**config.mk**
```make
export PLATFORM = asap7
export DESIGN_NAME = sfp_link_ctrl
export DESIGN_NICKNAME = d
export VERILOG_FILES = /design/src/rtl/sfp_link_ctrl.sv
export SDC_FILE = /design/constraint.sdc
export NUM_CORES = 1
export LEC_CHECK = 0
export BUFFER_PORTS_ARGS = -buffer_cell BUFx4_ASAP7_75t_R
export CAP_MARGIN = 20
export CORE_AREA = 1 1 13 13.2
export CORNER = BC
export CTS_BUF_LIST = BUFx4_ASAP7_75t_R BUFx8_ASAP7_75t_R BUFx16f_ASAP7_75t_R
export DETAILED_ROUTE_END_ITERATION = 12
export DIE_AREA = 0 0 14 14.2
export PLACE_DENSITY = 0.51
export SLEW_MARGIN = 20
export SYNTH_ARGS = -nofsm -noshare
export SYNTH_HDL_FRONTEND = slang
export SYNTH_SLANG_ARGS = --single-unit
```
**constraint.sdc**
```tcl
# times in ps, capacitances in fF
create_clock -name clk -period 470 [get_ports clk]
set_clock_uncertainty 5 [all_clocks]
set_input_delay 47 -clock clk [delete_from_list [all_inputs] [get_ports clk]]
set_output_delay 47 -clock clk [all_outputs]
set_load 5 [all_outputs]
```
**src/rtl/sfp_link_ctrl.sv**
```systemverilog
// sfp_link_ctrl: bring-up and recovery sequencer for one SFP+ SerDes lane.
// Walks PLL lock, TX reset, loss-of-signal debounce, RX reset and CDR/PCS
// block lock, with timeouts and back-off retry. All outputs are registered and
// follow the state register on the same edge.
module sfp_link_ctrl #(
  parameter int unsigned RST_CYCLES     = 64,
  parameter int unsigned LOS_DEBOUNCE   = 1024,
  parameter int unsigned LOCK_TIMEOUT   = 1000000,
  parameter int unsigned BACKOFF_CYCLES = 65536
) (
  input  logic       clk,
  input  logic       rst,
  input  logic       enable,
  input  logic       sfp_los,
  input  logic       pll_lock,
  input  logic       cdr_lock,
  input  logic       block_lock,
  output logic       serdes_tx_rstn,
  output logic       serdes_rx_rstn,
  output logic       sfp_tx_disable,
  output logic       link_up,
  output logic       stats_clear,
  output logic [2:0] state,
  output logic [7:0] retry_cnt
);

  typedef enum logic [2:0] {
    ST_OFF      = 3'd0,
    ST_PLL_WAIT = 3'd1,
    ST_TX_RST   = 3'd2,
    ST_LOS_WAIT = 3'd3,
    ST_RX_RST   = 3'd4,
    ST_CDR_WAIT = 3'd5,
    ST_UP       = 3'd6,
    ST_BACKOFF  = 3'd7
  } state_t;

  // Counter reload values: a state lasting N cycles loads N-1 and exits at 0.
  localparam logic [23:0] RST_RLD = 24'(RST_CYCLES - 1);
  localparam logic [23:0] DEB_RLD = 24'(LOS_DEBOUNCE - 1);
  localparam logic [23:0] TO_RLD  = 24'(LOCK_TIMEOUT - 1);
  localparam logic [23:0] BO_RLD  = 24'(BACKOFF_CYCLES - 1);

  logic [3:0]  async_s;
  logic [3:0]  meta_r;
  logic [3:0]  sync_r;
  logic        los_s;
  logic        pll_s;
  logic        cdr_s;
  logic        blk_s;
  state_t      state_r;
  state_t      next_s;
  logic [23:0] cnt_r;
  logic [23:0] cnt_next_s;
  logic        cnt_zero_s;
  logic        pll_drop_s;
  logic        los_watch_s;
  logic [2:0]  out_next_s;

  // Counter value on entry to a state.
  function automatic logic [23:0] reload_val(input state_t s);
    logic [23:0] v;
    case (s)
      ST_PLL_WAIT, ST_CDR_WAIT: v = TO_RLD;
      ST_TX_RST, ST_RX_RST:     v = RST_RLD;
      ST_LOS_WAIT:              v = DEB_RLD;
      ST_BACKOFF:               v = BO_RLD;
      default:                  v = 24'd0;
    endcase
    return v;
  endfunction

  // Per-state pin levels as {tx_rstn, rx_rstn, tx_disable}.
  function automatic logic [2:0] pin_decode(input state_t s);
    logic [2:0] v;
    case (s)
      ST_LOS_WAIT, ST_RX_RST: v = 3'b100;
      ST_CDR_WAIT, ST_UP:     v = 3'b110;
      default:                v = 3'b001;
    endcase
    return v;
  endfunction

  assign async_s    = {block_lock, cdr_lock, pll_lock, sfp_los};
  assign los_s      = sync_r[0];
  assign pll_s      = sync_r[1];
  assign cdr_s      = sync_r[2];
  assign blk_s      = sync_r[3];
  assign cnt_zero_s = (cnt_r == 24'd0);
  // PLL loss only matters once the TX side has been released from PLL wait.
  assign pll_drop_s = !pll_s && (state_r >= ST_TX_RST) && (state_r <= ST_UP);
  // States that react to loss of light (the laser is on).
  assign los_watch_s = (state_r == ST_LOS_WAIT) || (state_r == ST_RX_RST) ||
                       (state_r == ST_CDR_WAIT) || (state_r == ST_UP);
  assign out_next_s = pin_decode(next_s);

  // Two-flop synchronizers; reset to the pessimistic values (no light, no lock).
  always_ff @(posedge clk) begin
    if (rst) begin
      meta_r <= 4'b0001;
      sync_r <= 4'b0001;
    end else begin
      meta_r <= async_s;
      sync_r <= meta_r;
    end
  end

  // Next-state selection with priority: disable > PLL loss > LOS > own condition.
  always_comb begin
    next_s = state_r;
    if (!enable) begin
      next_s = ST_OFF;
    end else if (pll_drop_s) begin
      next_s = ST_BACKOFF;
    end else if (los_s && los_watch_s) begin
      next_s = ST_LOS_WAIT;
    end else begin
      case (state_r)
        ST_OFF:      next_s = ST_PLL_WAIT;
        ST_PLL_WAIT: begin
          if (pll_s)           next_s = ST_TX_RST;
          else if (cnt_zero_s) next_s = ST_BACKOFF;
          else                 next_s = ST_PLL_WAIT;
        end
        ST_TX_RST: begin
          if (cnt_zero_s) next_s = ST_LOS_WAIT;
          else            next_s = ST_TX_RST;
        end
        ST_LOS_WAIT: begin
          if (cnt_zero_s) next_s = ST_RX_RST;
          else            next_s = ST_LOS_WAIT;
        end
        ST_RX_RST: begin
          if (cnt_zero_s) next_s = ST_CDR_WAIT;
          else            next_s = ST_RX_RST;
        end
        ST_CDR_WAIT: begin
          // Success wins over a coincident timeout.
          if (cdr_s && blk_s)  next_s = ST_UP;
          else if (cnt_zero_s) next_s = ST_BACKOFF;
          else                 next_s = ST_CDR_WAIT;
        end
        ST_UP: begin
          if (!cdr_s || !blk_s) next_s = ST_BACKOFF;
          else                  next_s = ST_UP;
        end
        ST_BACKOFF: begin
          if (cnt_zero_s) next_s = ST_PLL_WAIT;
          else            next_s = ST_BACKOFF;
        end
        default: next_s = ST_OFF;
      endcase
    end
  end

  // Shared down-counter: reload on any state change or on a LOS debounce restart.
  always_comb begin
    cnt_next_s = cnt_r;
    if (next_s != state_r) begin
      cnt_next_s = reload_val(next_s);
    end else if ((state_r == ST_LOS_WAIT) && los_s) begin
      cnt_next_s = DEB_RLD;
    end else if (!cnt_zero_s) begin
      cnt_next_s = cnt_r - 24'd1;
    end else begin
      cnt_next_s = cnt_r;
    end
  end

  // State, counter and registered outputs, all decoded from the next state.
  always_ff @(posedge clk) begin
    if (rst) begin
      state_r        <= ST_OFF;
      cnt_r          <= 24'd0;
      serdes_tx_rstn <= 1'b0;
      serdes_rx_rstn <= 1'b0;
      sfp_tx_disable <= 1'b1;
      link_up        <= 1'b0;
      stats_clear    <= 1'b0;
      retry_cnt      <= 8'd0;
    end else begin
      state_r        <= next_s;
      cnt_r          <= cnt_next_s;
      serdes_tx_rstn <= out_next_s[2];
      serdes_rx_rstn <= out_next_s[1];
      sfp_tx_disable <= out_next_s[0];
      link_up        <= (next_s == ST_UP);
      stats_clear    <= (next_s == ST_UP) && (state_r != ST_UP);
      if ((next_s == ST_BACKOFF) && (state_r != ST_BACKOFF) && (retry_cnt != 8'd255)) begin
        retry_cnt <= retry_cnt + 8'd1;
      end else begin
        retry_cnt <= retry_cnt;
      end
    end
  end

  assign state = state_r;

endmodule

```
-- Word level (Yosys, flattened, before mapping)
Cells that the tools add are included.
- memories kept: 0
- register bits: 48
- bits of input ports: 7
- RAM bits: 0
- ROM bits: 0
- word-level logic and storage cells: 72
- output and inout port bits: 16
- latch bits: 0
- multiplexer cells: 18
- add/subtract/negate cells: 2
- reduce and logical (&&, ||, !) cells: 21
- multipliers: 0
- bitwise gates (word level): 0
- eq/ne operators: 19
- order comparisons: 2
- shift operators: 0
- div/mod/pow operators: 0
- operators with widths (operator ; number):
    $pmux 20 s4 ; 1
    $mux 24 ; 3
    $eq 3x3->1 const B ; 8
    $logic_not 24->1 ; 1
    $pmux 3 s8 ; 1
    $sub 24x1->24 const B ; 1
    $mux 3 ; 7
    $eq 3x2->1 const B ; 4
    $add 8x1->8 const B ; 1
    $logic_and 1x1->1 ; 8
    $ne 8x8->1 const B ; 1
    $reduce_or 2->1 ; 4
    $eq 3x1->1 const B ; 2
    $ne 3x3->1 const B ; 2
    $pmux 3 s2 ; 1
    $logic_or 1x1->1 ; 4
    $mux 2 ; 2
    $ge 3x2->1 const B ; 1
    $le 3x3->1 const B ; 1
    $logic_not 1->1 ; 3
    $logic_not 3->1 ; 1
    $mux 1 ; 3
    $ne 3x1->1 const B ; 1
    $ne 3x3->1 ; 1

-- Depth between registers and ports, before layout
Gate-level depths: netlist of run 1.
- depth in word-level cells: 12
- mapped depth: 10
- mapped depth without buffers: 8

-- Worst setup path before layout of run 1
OpenSTA, ideal clock, no wires.
- path type: register to register
- start point: reg cnt_r[8]
- end point: reg cnt_r[23]
- buffers on the path: 1
- path slack: 175.4 ps
- clock period less this slack: 294.6 ps
- stages on the path, launching flop included: 10
- data arrival time: 274.2 ps
- library setup time: 15.4 ps
- path through: DFFHQNx1 -> AND4x2 -> AND4x2 -> AND5x1 -> OA21x2 -> OA21x2 -> XNOR2x1 -> BUFx6f -> AND3x2 -> AND4x2
- word-level cells in the longest chain between the ends: 9
- elaborated cells on any way between the ends: 19
- ends and longest elaborated chain (element ; line ; RTL):
    start: declaration ; 53 ; logic [23:0] cnt_r;
    start signal: assignment ; 183 ; cnt_r <= cnt_next_s;
    $logic_not 24->1 ; 89 ; assign cnt_zero_s = (cnt_r == 24'd0);
    $mux 2 or $mux 3 (tied branches) ; 140, 122 ;
    $mux 2 or $mux 3 (tied branches) ; 139, 121 ;
    $pmux 3 s8 ; 118 ; case (state_r)
    $mux 3 ; 115 ; end else if (los_s && los_watch_s) begin
    $mux 3 ; 113 ; end else if (pll_drop_s) begin
    $mux 3 ; 111 ; if (!enable) begin
    $ne 3x3->1 ; 159 ; if (next_s != state_r) begin
    $ne 3x1->1 (no line) or $mux 24 (tied branches) ; - ;
Several ways; a longest one is shown, not always the timed one. The select of a mux whose other input is x is not followed.
A chain may end at the register's enable or synchronous reset.

-- Final worst setup path of run 1
- start point: reg cnt_r[8]
- end point: reg cnt_r[14]
- word-level cells in the longest chain between the ends: 11
- elaborated cells on any way between the ends: 28
- ends and longest elaborated chain (element ; line ; RTL):
    $logic_not 24->1 ; 89 ;
    $mux 2 or $mux 3 (tied branches) ; 140, 122 ;
    $mux 2 or $mux 3 (tied branches) ; 139, 121 ;
    $pmux 3 s8 ; 118 ;
    $mux 3 ; 115 ;
    $mux 3 ; 113 ;
    $mux 3 ; 111 ;
    $eq 3x2->1 (tied with other cells) ; 63 ; case (s)
    $reduce_or 2->1 ; 63 ;
    $pmux 20 s4 ; 63 ;
    $mux 24 ; 159 ;
Several ways; a longest one is shown, not always the timed one. The select of a mux whose other input is x is not followed.

==> metrics.md, run 1 <==
| Metric | Value |
|---|---|
| Clock sink count | `48` |
| Die area | `between 150 and 200 sq um` |
| ANT nets after route | `0` |
| Power density cells | `11,500 mW/mm^2` |
| Syn Nets | `316` |
| Most frequent CP cell | `OA31x2` |
| Filler instances | `671` |
| Rows | `44` |
| Syn Inst Count | `approximately 310` |
| Top_reg_cell synth | `DFFHQNx1` |
| Post-Synthesis Cell Area | `around 42 sq um` |
| Leakage | `30.3 nW` |
| Worst skew pair latency | `around 44 ps` |
| Ys async rst share | `0%` |
| Sum Neg Setup Slack | `0 ps` |
| DR vias | `roughly 2,800` |
| Initial Util | `29.5%` |
| Netlist cell types | `40` |
| RR Endpoint | `cnt_r[14]` |
| Tot GR Track Use | `about 5%` |
| Worst-path clk slew | `21 ps` |
| Delay-heaviest family, CP | `compound AO/OA/AOI/OAI gates` |
| PortBufs | `22` |
| Post-synthesis sequential area ratio | `about a third` |
| CP Capture Type | `register` |
| Post-Route WL | `roughly 800 um` |
| R2r worst-path depth | `8` |
| Crit share post-route | `approximately two thirds` |
| CP max FO | `14` |
| Class of the worst hold path | `in -> reg` |
| Vias in the first global route | `2,549` |
| Critical Path Max Stage Delay | `48 ps` |
| Largest net degree at the start of global routing | `20` |
| RSZ-0062 raised after global routing | `no` |
| Routability Congestion | `0.524` |
| WP depth | `8` |
| Least-Margin Pin Slew | `about 100 ps` |
| Final setup violation count | `0` |
| CP arrival | `between 300 and 400 ps` |
| P&R area growth vs syn | `8.85%` |
| TritonCTS clock tree | `done` |
| Post-CTS Setup Inserts | `0` |
| Clock Tree Root | `BUFx4` |
| Synth Area per Inst | `between 0.1 and 0.15 sq um` |
| Crit-path cells | `AND4x2 > AND4x2 > AND3x2 > OA211x2 > OA31x2 > OA21x2 > OA31x2 > OA31x2` |
| M2 wire length | `about 360 um` |
| Hold Startpoint | `pll_lock` |
| WL M3 | `383 um` |
| H-tree levels | `2` |
| Post-detail-place hpwl | `approximately 600 um` |
| Cts hold-fix bufs | `0` |
| Final non-filler cell total | `410` |
| Nets | `328` |
| First-pass GRT wire length | `about 1300 um` |
| Hold Violations, Final | `0` |
| M4 wire length | `approximately 48 um` |
| Maximum VDD drop | `2.06 mV` |
| Worst setup SP type | `register` |
| Via density | `between 6 and 7` |
| Max-cap violations | `0` |
| Buf/Inv on CP | `0` |
| CP Class | `reg -> reg` |
| First drt pass iteration count | `2` |
| Hold path cells | `2` |
| Fraction of layout cells with a size suffix above 1 | `between 40% and 50%` |
| Clock Path Buffers | `2` |
| WL/cell | `around 2.0 um` |
| Slowest CP cell | `DFFHQNx1` |
| Flop2flop setup slack | `151 ps` |
| Drt drc | `0` |
| Total placed cells including tap cells | `402` |
| DRT iter0 DRCs | `84` |
| Slew headroom | `between 60% and 70%` |
| Worst R2R Start | `cnt_r[8]` |
| Cts bufs inserted | `5` |
| Outcome | `complete, no violations` |
| Fmax | `~3100 MHz` |
| Worst hold endpoint | `meta_r[1]` |
| Gr ovfl total | `0` |
| Die X | `14 um` |
| Core area | `approximately 140 sq um` |
| Crit path time final | `approximately 320 ps` |
| CP required | `502 ps` |
| Diode count | `0` |
| IO Pins | `23` |
| Post-CTS sizing | `0` |
| Synth Warn # | `1` |
| Die Ht | `between 10 and 15 um` |
| Flops & latches, synth | `between 40 and 50` |
| Slew Limit Fails | `0` |
stage by stage:
| step | power, mW | setup WS (ps) | util (%) | instance area (sq um) | hold slack (ps) |
|---|---|---|---|---|---|
| after floorplan | 0.419 | 175 | - | 41.9 | 25.4 |
| after global placement | 0.434 | 148 | 31.5 | 44.7 | 25.5 |
| after detailed placement | 0.434 | 148 | 31.5 | 44.7 | 26.1 |
| after CTS | 0.524 | 151 | 32.1 | 45.6 | 12.4 |
| after global routing | 0.539 | 140 | 32.1 | 45.6 | 10.9 |
| final | 0.522 | 151 | 32.1 | 45.6 | 13.1 |
sequential cells by signal, summed over array words and instances, names as in the netlist, 3 cells and up:
| signal | flops |
|---|---|
| state | 3 |
| sync_r | 4 |
| cnt_r | 24 |
| retry_cnt | 8 |
| meta_r | 4 |
worst reg2reg max path: stages, from the launching register on:
cell      delay [ps]
DFFHQNx1          48
AND4x2            38
AND4x2            39
AND3x2            34
OA211x2           24
OA31x2            24
OA21x2            29
OA31x2            44
OA31x2            28
kinds of logic (layout without fill, tap and decap cells):
family | Yosys count | after routing | share of synthesized area [%]
buffers and inverters | 41 | 54 | 7.28
xor gates and xnor gates | 25 | 25 | 9.61
and+or+nand+nor | 129 | 129 | 30.1
AOI/OAI and AO/OA | 66 | 66 | 19.6
DFF | 48 | 48 | 33.4
synth_stat cells (6+ instances only):
library cell  number  area share [%]
XNOR2x2           19             7.3
AND2x2            19             4.0
OR3x1             10             2.1
OAI21x1            6             1.7
OR4x1              9             2.2
DFFHQNx1          48              33
AOI21x1           11             3.1
NOR2x1            11             2.3
OA21x2            14             3.4
OR2x2              7             1.5
INVx1             22             2.3
AND4x2            17             4.7
AND3x1            26             5.4
AO21x1            10             2.1
NAND2x1           12             2.5
where the power goes:
part           internal (mW)  switching, mW
combinational          0.128          0.101
sequential             0.181         0.0192
clock                 0.0381         0.0549
total                  0.346          0.176
metal layers:
metal / up-vias / share of wire, % / GRT usage (%)
M1: 1120 / - / -
M2: 1574 / 45 / 12.0
M3: 111 / 47 / 9.77
M4: 17 / 5.9 / 1.64
M5: 0 / 1.7 / 0.976
M6: 0 / 0 / 0
M7: - / 0 / 0
placed cells by master, fill, tap and decap left out, types with 11 or more instances in the layout:
master,n
AOI21x1,11
AND4x2,17
OA21x2,14
DFFHQNx1,48
XNOR2x2,19
AND2x2,19
AND3x1,26
NOR2x1,11
BUFx4,27
NAND2x1,12
INVx1,22
worst max path at each step:
stage | start | end | slack, ps
floorplan | cnt_r[8] | cnt_r[23] | 175
global placement | cnt_r[8] | cnt_r[14] | 148
detailed placement | cnt_r[8] | cnt_r[14] | 148
CTS | cnt_r[8] | cnt_r[14] | 151
global route | cnt_r[0] | cnt_r[14] | 140
finish | cnt_r[8] | cnt_r[14] | 151
final cells by class:
cell class / count / area, sq um / share of cell area (%)
Multi-Input combinational cell: 220 / 24.8 / 54.5
Sequential cell: 48 / 14.0 / 30.7
Tap cell: 88 / 2.57 / 5.63
Timing Repair Buffer: 22 / 2.25 / 4.93
Inverter: 24 / 1.08 / 2.37
Clock buffer: 6 / 0.685 / 1.50
Clock inverter: 2 / 0.175 / 0.384
Note: power is estimated with default switching activity, not from simulation.
==> run 2, diff against run 1 <==
--- a/config.mk
+++ b/config.mk
@@ -12,7 +12,7 @@
 export CTS_BUF_LIST = BUFx4_ASAP7_75t_R BUFx8_ASAP7_75t_R BUFx16f_ASAP7_75t_R
 export DETAILED_ROUTE_END_ITERATION = 12
 export DIE_AREA = 0 0 14 14.2
-export PLACE_DENSITY = 0.51
+export PLACE_DENSITY = 0.52
 export SLEW_MARGIN = 20
 export SYNTH_ARGS = -nofsm -noshare
 export SYNTH_HDL_FRONTEND = slang
==> constraint.sdc (replaced) <==
# times in ps, capacitances in fF
create_clock -name clk -period 280 [get_ports clk]
set_clock_uncertainty 5 [all_clocks]
set_input_delay 28 -clock clk [delete_from_list [all_inputs] [get_ports clk]]
set_output_delay 28 -clock clk [all_outputs]
set_load 5 [all_outputs]
==> run 2 against run 1 <==
Global-route usage increased by 0.091 points. Highest routed layer unchanged. Sequential share of layout area shrank 3.8 points. Die area is the same. Combinational power up 120%. Largest cell class unchanged. Power increased by 86%. Cell count increased by 16%. Worst setup slack worse by 150 ps.
==> metrics.md, run 2 (same netlist as run 1, synthesis figures left out) <==
| Metric | Value |
|---|---|
| Commonest non-fill, non-tap cell in the layout | `BUFx3` |
| Via density | `~6.3` |
| Critical Path End | `cnt_r[23]` |
| H-tree levels | `2` |
| Int Power | `between 0.6 and 0.7 mW` |
| Leakage | `roughly 38 nW` |
| Worst R2R Start | `cnt_r[14]` |
| Worst setup SP type | `register` |
| Final setup violation count | `0` |
| Hold Violations, Final | `0` |
| Delay-heaviest family, CP | `simple AND/OR/NAND/NOR gates` |
| Post-detail-place hpwl | `632 um` |
| CP Class | `reg -> reg` |
| Fraction of layout cells with a size suffix above 1 | `around half` |
| Total placed cells including tap cells | `between 400 and 500` |
| Initial Util | `29.5%` |
| Clock sink count | `48` |
| Max FFs per register | `24` |
| Post-Route WL | `about 830 um` |
| Clock Tree Root | `BUFx4` |
| Die area | `199 sq um` |
| Vias in the first global route | `about 2,900` |
| Clock share of power | `13.7%` |
| Sw power | `between 0.3 and 0.4 mW` |
| Crit-path cells | `AND4x2 > AND4x2 > AND5x1 > OA21x2 > OA21x2 > XNOR2x1 > BUFx3 > AND3x4 > AND4x2` |
| PortBufs | `22` |
| Final non-filler cell total | `~470` |
| Fmax | `3600 MHz` |
| Die Ht | `approximately 14 um` |
| Drt drc | `0` |
| WP depth | `9` |
| Clock Path Buffers | `2` |
| Tot GR Track Use | `under 10%` |
| Slew Limit Fails | `0` |
| CP max FO | `8` |
| WL M3 | `408 um` |
| M2 wire length | `370 um` |
| Register bank with the most flops | `cnt_r` |
| Worst-path clk slew | `20 ps` |
| Core area | `142 sq um` |
| Placed Instance Area | `between 40 and 50 sq um` |
| Largest net degree at the start of global routing | `20` |
| First-pass GRT wire length | `about 1300 um` |
| Max-cap violations | `0` |
| Most frequent cells in the layout | `BUFx3 (50), DFFHQNx1 (48), BUFx4 (28), AND3x1 (26), INVx1 (22)` |
| Nets | `393` |
| Flop2flop setup slack | `approximately 2.2 ps` |
| RR Endpoint | `cnt_r[23]` |
| Crit path time final | `roughly 280 ps` |
| Least-Margin Pin Slew | `between 60 and 70 ps` |
| Critical Path Max Stage Delay | `about 46 ps` |
| Worst skew pair latency | `43 ps` |
| M4 wire length | `between 30 and 40 um` |
| WL/cell | `about 1.8 um` |
| Gr ovfl total | `0` |
| Power density cells | `roughly 19,000 mW/mm^2` |
| Most frequent CP cell | `AND4x2` |
| Rows | `44` |
| Slew headroom | `~81%` |
| First drt pass iteration count | `3` |
| P&R area growth vs syn | `24.2%` |
| Outcome | `complete, no violations` |
| Routability Congestion | `0.532` |
| DR vias | `2,987` |
| Buf/Inv on CP | `1` |
| Sum Neg Setup Slack | `0 ps` |
| TritonCTS clock tree | `done` |
| DRT iter0 DRCs | `67` |
| Worst setup startpoint | `cnt_r[14]` |
| Crit share post-route | `around 99%` |
| IO Pins | `23` |
| CP arrival | `~310 ps` |
| Class of the worst hold path | `in -> reg` |
| Top flop regs | `cnt_r x24, retry_cnt x8` |
| Die X | `between 10 and 15 um` |
| CP required | `about 310 ps` |
| Total power | `a little under 1 mW` |
| Slowest CP cell | `DFFHQNx1` |
| Cell area after layout | `approximately 52 sq um` |
| R2r worst-path depth | `9` |
| CP Capture Type | `register` |
| ANT nets after route | `0` |
| Final core occ | `between 30% and 40%` |
| RSZ-0062 raised after global routing | `yes` |
| Switch share | `between 30% and 40%` |
| Combinational power share | `a little over half` |
| Maximum VDD drop | `3.47 mV` |
| Diode count | `0` |
| Cts bufs inserted | `5` |
| Part of the power in registers | `roughly a third` |
[run 2: changes by cell type in the layout (fill, tap and decap cells not counted), sizes merged]
cell	previous run	this run
BUF	28	92
INV	26	25
OA31	4	5
[run 2: cell type report]
cell class	instances	area (sq um)
clock inverter	1	0.0583
multi-input combinational	221	25.5
inverter	24	1.08
tap	88	2.57
fill	704	89.8
sequential	48	14.0
clock buffer	6	0.612
timing repair buffer	86	8.19
[run 2: power groups by stage]
stage	Sequential, mW	Clock, mW	Combinational [mW]
2_1_floorplan	0.339	0	0.369
3_3_place_gp	0.336	0	0.498
3_5_place_dp	0.336	0	0.498
4_1_cts	0.326	0.136	0.501
5_1_grt	0.327	0.143	0.535
6_report	0.325	0.133	0.514
[run 2: repair_timing]
item / in CTS / in global routing
hold buffers: 5 / 1
cloned: 0 / 2
endpoints found under the setup margin: 4 / 26
pin swaps: 1 / 11
resized for setup: 0 / 7
setup buffers: 0 / 5
endpoints found under the hold margin: 6 / 1
[run 2: worst min-delay path, cell delays in order]
cell	delay, ps
BUFx2	10
BUFx4	17
AND2x2	13
[run 2: worst min path at each step]
| stage | start | to | cells after the start |
|---|---|---|---|
| floorplan | enable | state[0] | 1 |
| global placement | meta_r[0] | sync_r[0] | 1 |
| detailed placement | meta_r[0] | sync_r[0] | 1 |
| CTS | rst | serdes_tx_rstn | 2 |
| global route | block_lock | meta_r[3] | 3 |
| finish | block_lock | meta_r[3] | 3 |
[run 2: layer usage]
layer  GRT usage [%]  vias to the layer above  share of wire, %
M1                 -                     1251                 -
M5              1.06                        0               1.6
M7                 0                        -                 0
M4              1.58                       13               4.7
M6                 0                        0                 0
M2              11.5                     1640                44
M3              10.6                       83                49
[run 2: metrics by stage]
step	hold slack, ps	worst slack (ps)
final	7.49	2.25
after global routing	5.08	-4.00
after CTS	0.417	1.19
after detailed placement	25.9	-4.60
after global placement	25.7	-2.83
after floorplan	22.5	-6.68
==> run 3, diff against run 2 <==
--- a/config.mk
+++ b/config.mk
@@ -9,7 +9,7 @@
 export CAP_MARGIN = 20
 export CORE_AREA = 1 1 13 13.2
 export CORNER = BC
-export CTS_BUF_LIST = BUFx4_ASAP7_75t_R BUFx8_ASAP7_75t_R BUFx16f_ASAP7_75t_R
+export CTS_BUF_LIST = BUFx16f_ASAP7_75t_R
 export DETAILED_ROUTE_END_ITERATION = 12
 export DIE_AREA = 0 0 14 14.2
 export PLACE_DENSITY = 0.52
==> constraint.sdc (replaced) <==
# times in ps, capacitances in fF
create_clock -name clk -period 255 [get_ports clk]
set_clock_uncertainty 5 [all_clocks]
set_input_delay 25.5 -clock clk [delete_from_list [all_inputs] [get_ports clk]]
set_output_delay 25.5 -clock clk [all_outputs]
set_load 5 [all_outputs]
==> run 3 against run 2 <==
Combinational power up 16%. Final area grew 6.7%. Count of clock-buffer cells in the layout down 1. Global-route usage is 0.54 points higher. Hold slack worse by 2.4 ps. Non-clock buffer count rose by 18. Via count rose by 2.8%. Sequential power grew 11%. Critical path depth up 1. Maximum frequency rose by 3.0%. Sequential share of layout area is 1.7 points lower. Wire length is 4.9% higher. The flow now finishes with violations (setup timing).
==> metrics.md, run 3 (same netlist as run 1, synthesis figures left out) <==
| Metric | Value |
|---|---|
| Hold Violations, Final | `0` |
| Diode count | `0` |
| Worst hold endpoint | `meta_r[3]` |
| Post-Route WL | `about 870 um` |
| Hold Startpoint | `block_lock` |
| Clock Tree Root | `BUFx16f` |
| CP Capture Type | `register` |
| Clock share of power | `a little under a quarter` |
| Max-cap violations | `0` |
| PortBufs | `22` |
| R2r worst-path depth | `10` |
| Cts bufs inserted | `5` |
| P&R area growth vs syn | `32.5%` |
| Most Used Layer, Global Route | `M2` |
| RSZ-0062 raised after global routing | `yes` |
| Final setup violation count | `32` |
| M3 usage | `around 11%` |
| Global-route M4 utilization | `1.94%` |
| DRT iter0 DRCs | `52` |
| Via density | `about 6.3` |
| CP arrival | `288 ps` |
| Switch share | `about 29%` |
| M2 GRT Util | `about an eighth` |
| Most frequent cells in the layout | `BUFx3 (69), DFFHQNx1 (48), AND3x1 (26), INVx1 (22), BUFx4 (22)` |
| Hold path cells | `2` |
| Commonest non-fill, non-tap cell in the layout | `BUFx3` |
| DR vias | `about 3,000` |
| Filler instances | `a little under 700` |
| Core area | `142 sq um` |
| Die Ht | `roughly 14 um` |
| Register bank with the most flops | `cnt_r` |
| Top flop regs | `cnt_r x24, retry_cnt x8` |
| Outcome | `finished with violations` |
| Maximum VDD drop | `approximately 4.5 mV` |
| CP required | `about 270 ps` |
| Least-Margin Pin Slew | `between 40 and 50 ps` |
| Flop2flop setup slack | `-15 ps` |
| Class of the worst hold path | `in -> reg` |
| Crit path time final | `270 ps` |
| Total power | `roughly 1.2 mW` |
| Slew Limit Fails | `0` |
| Power density cells | `roughly 22,000 mW/mm^2` |
| Gr ovfl total | `0` |
| Cell area after layout | `55.5 sq um` |
| RR Endpoint | `cnt_r[23]` |
| TritonCTS clock tree | `done` |
| Leakage | `42.2 nW` |
| Rows | `44` |
| Failing checks | `setup timing` |
| H-tree levels | `2` |
| Drt drc | `0` |
| Part of the power in registers | `between 20% and 30%` |
| Largest net degree at the start of global routing | `16` |
| First-pass GRT wire length | `around 1400 um` |
| Combinational power share | `between 40% and 50%` |
| CP Class | `reg -> reg` |
| Die area | `~200 sq um` |
| Worst R2R Start | `cnt_r[8]` |
| Post-detail-place hpwl | `~660 um` |
| Fmax | `~3700 MHz` |
| WL/cell | `approximately 1.8 um` |
| Fraction of layout cells with a size suffix above 1 | `between 50% and 60%` |
| CP max FO | `8` |
| IO Pins | `23` |
| Slew headroom | `between 80% and 90%` |
| Initial Util | `between 20 and 30%` |
| Nets | `between 400 and 500` |
| Max FFs per register | `24` |
| Worst setup SP type | `register` |
| Worst skew pair latency | `about 33 ps` |
| Routability Congestion | `between 0.5 and 0.6` |
| First drt pass iteration count | `2` |
| Worst-path clk slew | `9 ps` |
| Clock sink count | `48` |
| Crit share post-route | `106%` |
| Clock Path Buffers | `2` |
| Cts hold-fix bufs | `0` |
| Vias in the first global route | `2,909` |
| Die X | `roughly 14 um` |
| Placed Instance Area | `roughly 51 sq um` |
| Tot GR Track Use | `approximately 5.7%` |
| Sw power | `0.363 mW` |
| ANT nets after route | `0` |
| Int Power | `just under 0.9 mW` |
| Worst setup margin | `-14.7 ps` |
## run 3: cell count changes in the layout (fill, tap and decap cells not counted), moves of 5 or more
cell	change
BUFx3	+19
BUFx2	-6
BUFx4	-6
BUFx16f	+5
BUFx6f	+5
## run 3: area by class of cell
type	instances	area [sq um]	area share, %
inverter	24	1.08	1.95
clock buffer	5	1.60	2.89
sequential	48	14.0	25.2
tap	88	2.57	4.63
timing repair buffer	104	10.1	18.3
multi-input combinational	221	26.1	47.0
## run 3: per-stage QoR
stage               setup TNS, ps  utilization (%)  hold WS [ps]  setup WS (ps)  instances
detailed placement           -658             36.3          26.3          -27.6        470
CTS                          -417             38.6          4.40          -17.3        483
global placement             -595             36.3          26.1          -26.2        470
global route                 -522             39.1          3.06          -20.9        490
floorplan                    -754                -          20.0          -31.7        309
finish                       -312             39.1          5.04          -14.7        490
## run 3: power groups by stage
stage	combinational [mW]	clock (mW)	sequential [mW]
floorplan	0.407	0	0.372
global placement	0.554	0	0.369
detailed placement	0.555	0	0.368
CTS	0.585	0.287	0.361
global route	0.618	0.297	0.362
finish	0.596	0.283	0.361
## run 3: worst max-delay path by stage
stage | startpoint | end | cells past startpoint
6_report | cnt_r[8] | cnt_r[23] | 10
5_1_grt | cnt_r[11] | cnt_r[4] | 10
4_1_cts | cnt_r[20] | cnt_r[23] | 9
3_5_place_dp | cnt_r[14] | cnt_r[9] | 9
3_3_place_gp | cnt_r[3] | cnt_r[0] | 9
2_1_floorplan | cnt_r[8] | cnt_r[14] | 9
## run 3: worst max-delay path: stages, from the launching register on
cell      delay [ps]
DFFHQNx1          40
AND4x2            29
BUFx3             16
AND2x4            16
AND4x2            24
AO211x2           20
OA21x2            21
XNOR2x1           22
BUFx6f            19
AND3x4            21
AND4x2            24
## run 3: repair_timing
| item | CTS | global route |
|---|---|---|
| pin swaps | 29 | 11 |
| gates resized for setup | 14 | 3 |
| setup buffers | 6 | 7 |
| setup endpoints to repair | 35 | 34 |
| cloned | 2 | 0 |
## run 3: routing by layer
metal  up-vias  part of all wire [%]  routed length (um)
M1        1285                     -                   -
M6           0                     0                   0
M5           0                   2.2                  19
M2        1691                    42                 367
M7           -                     0                   0
M4          17                   5.4                  47
M3          79                    50                 439
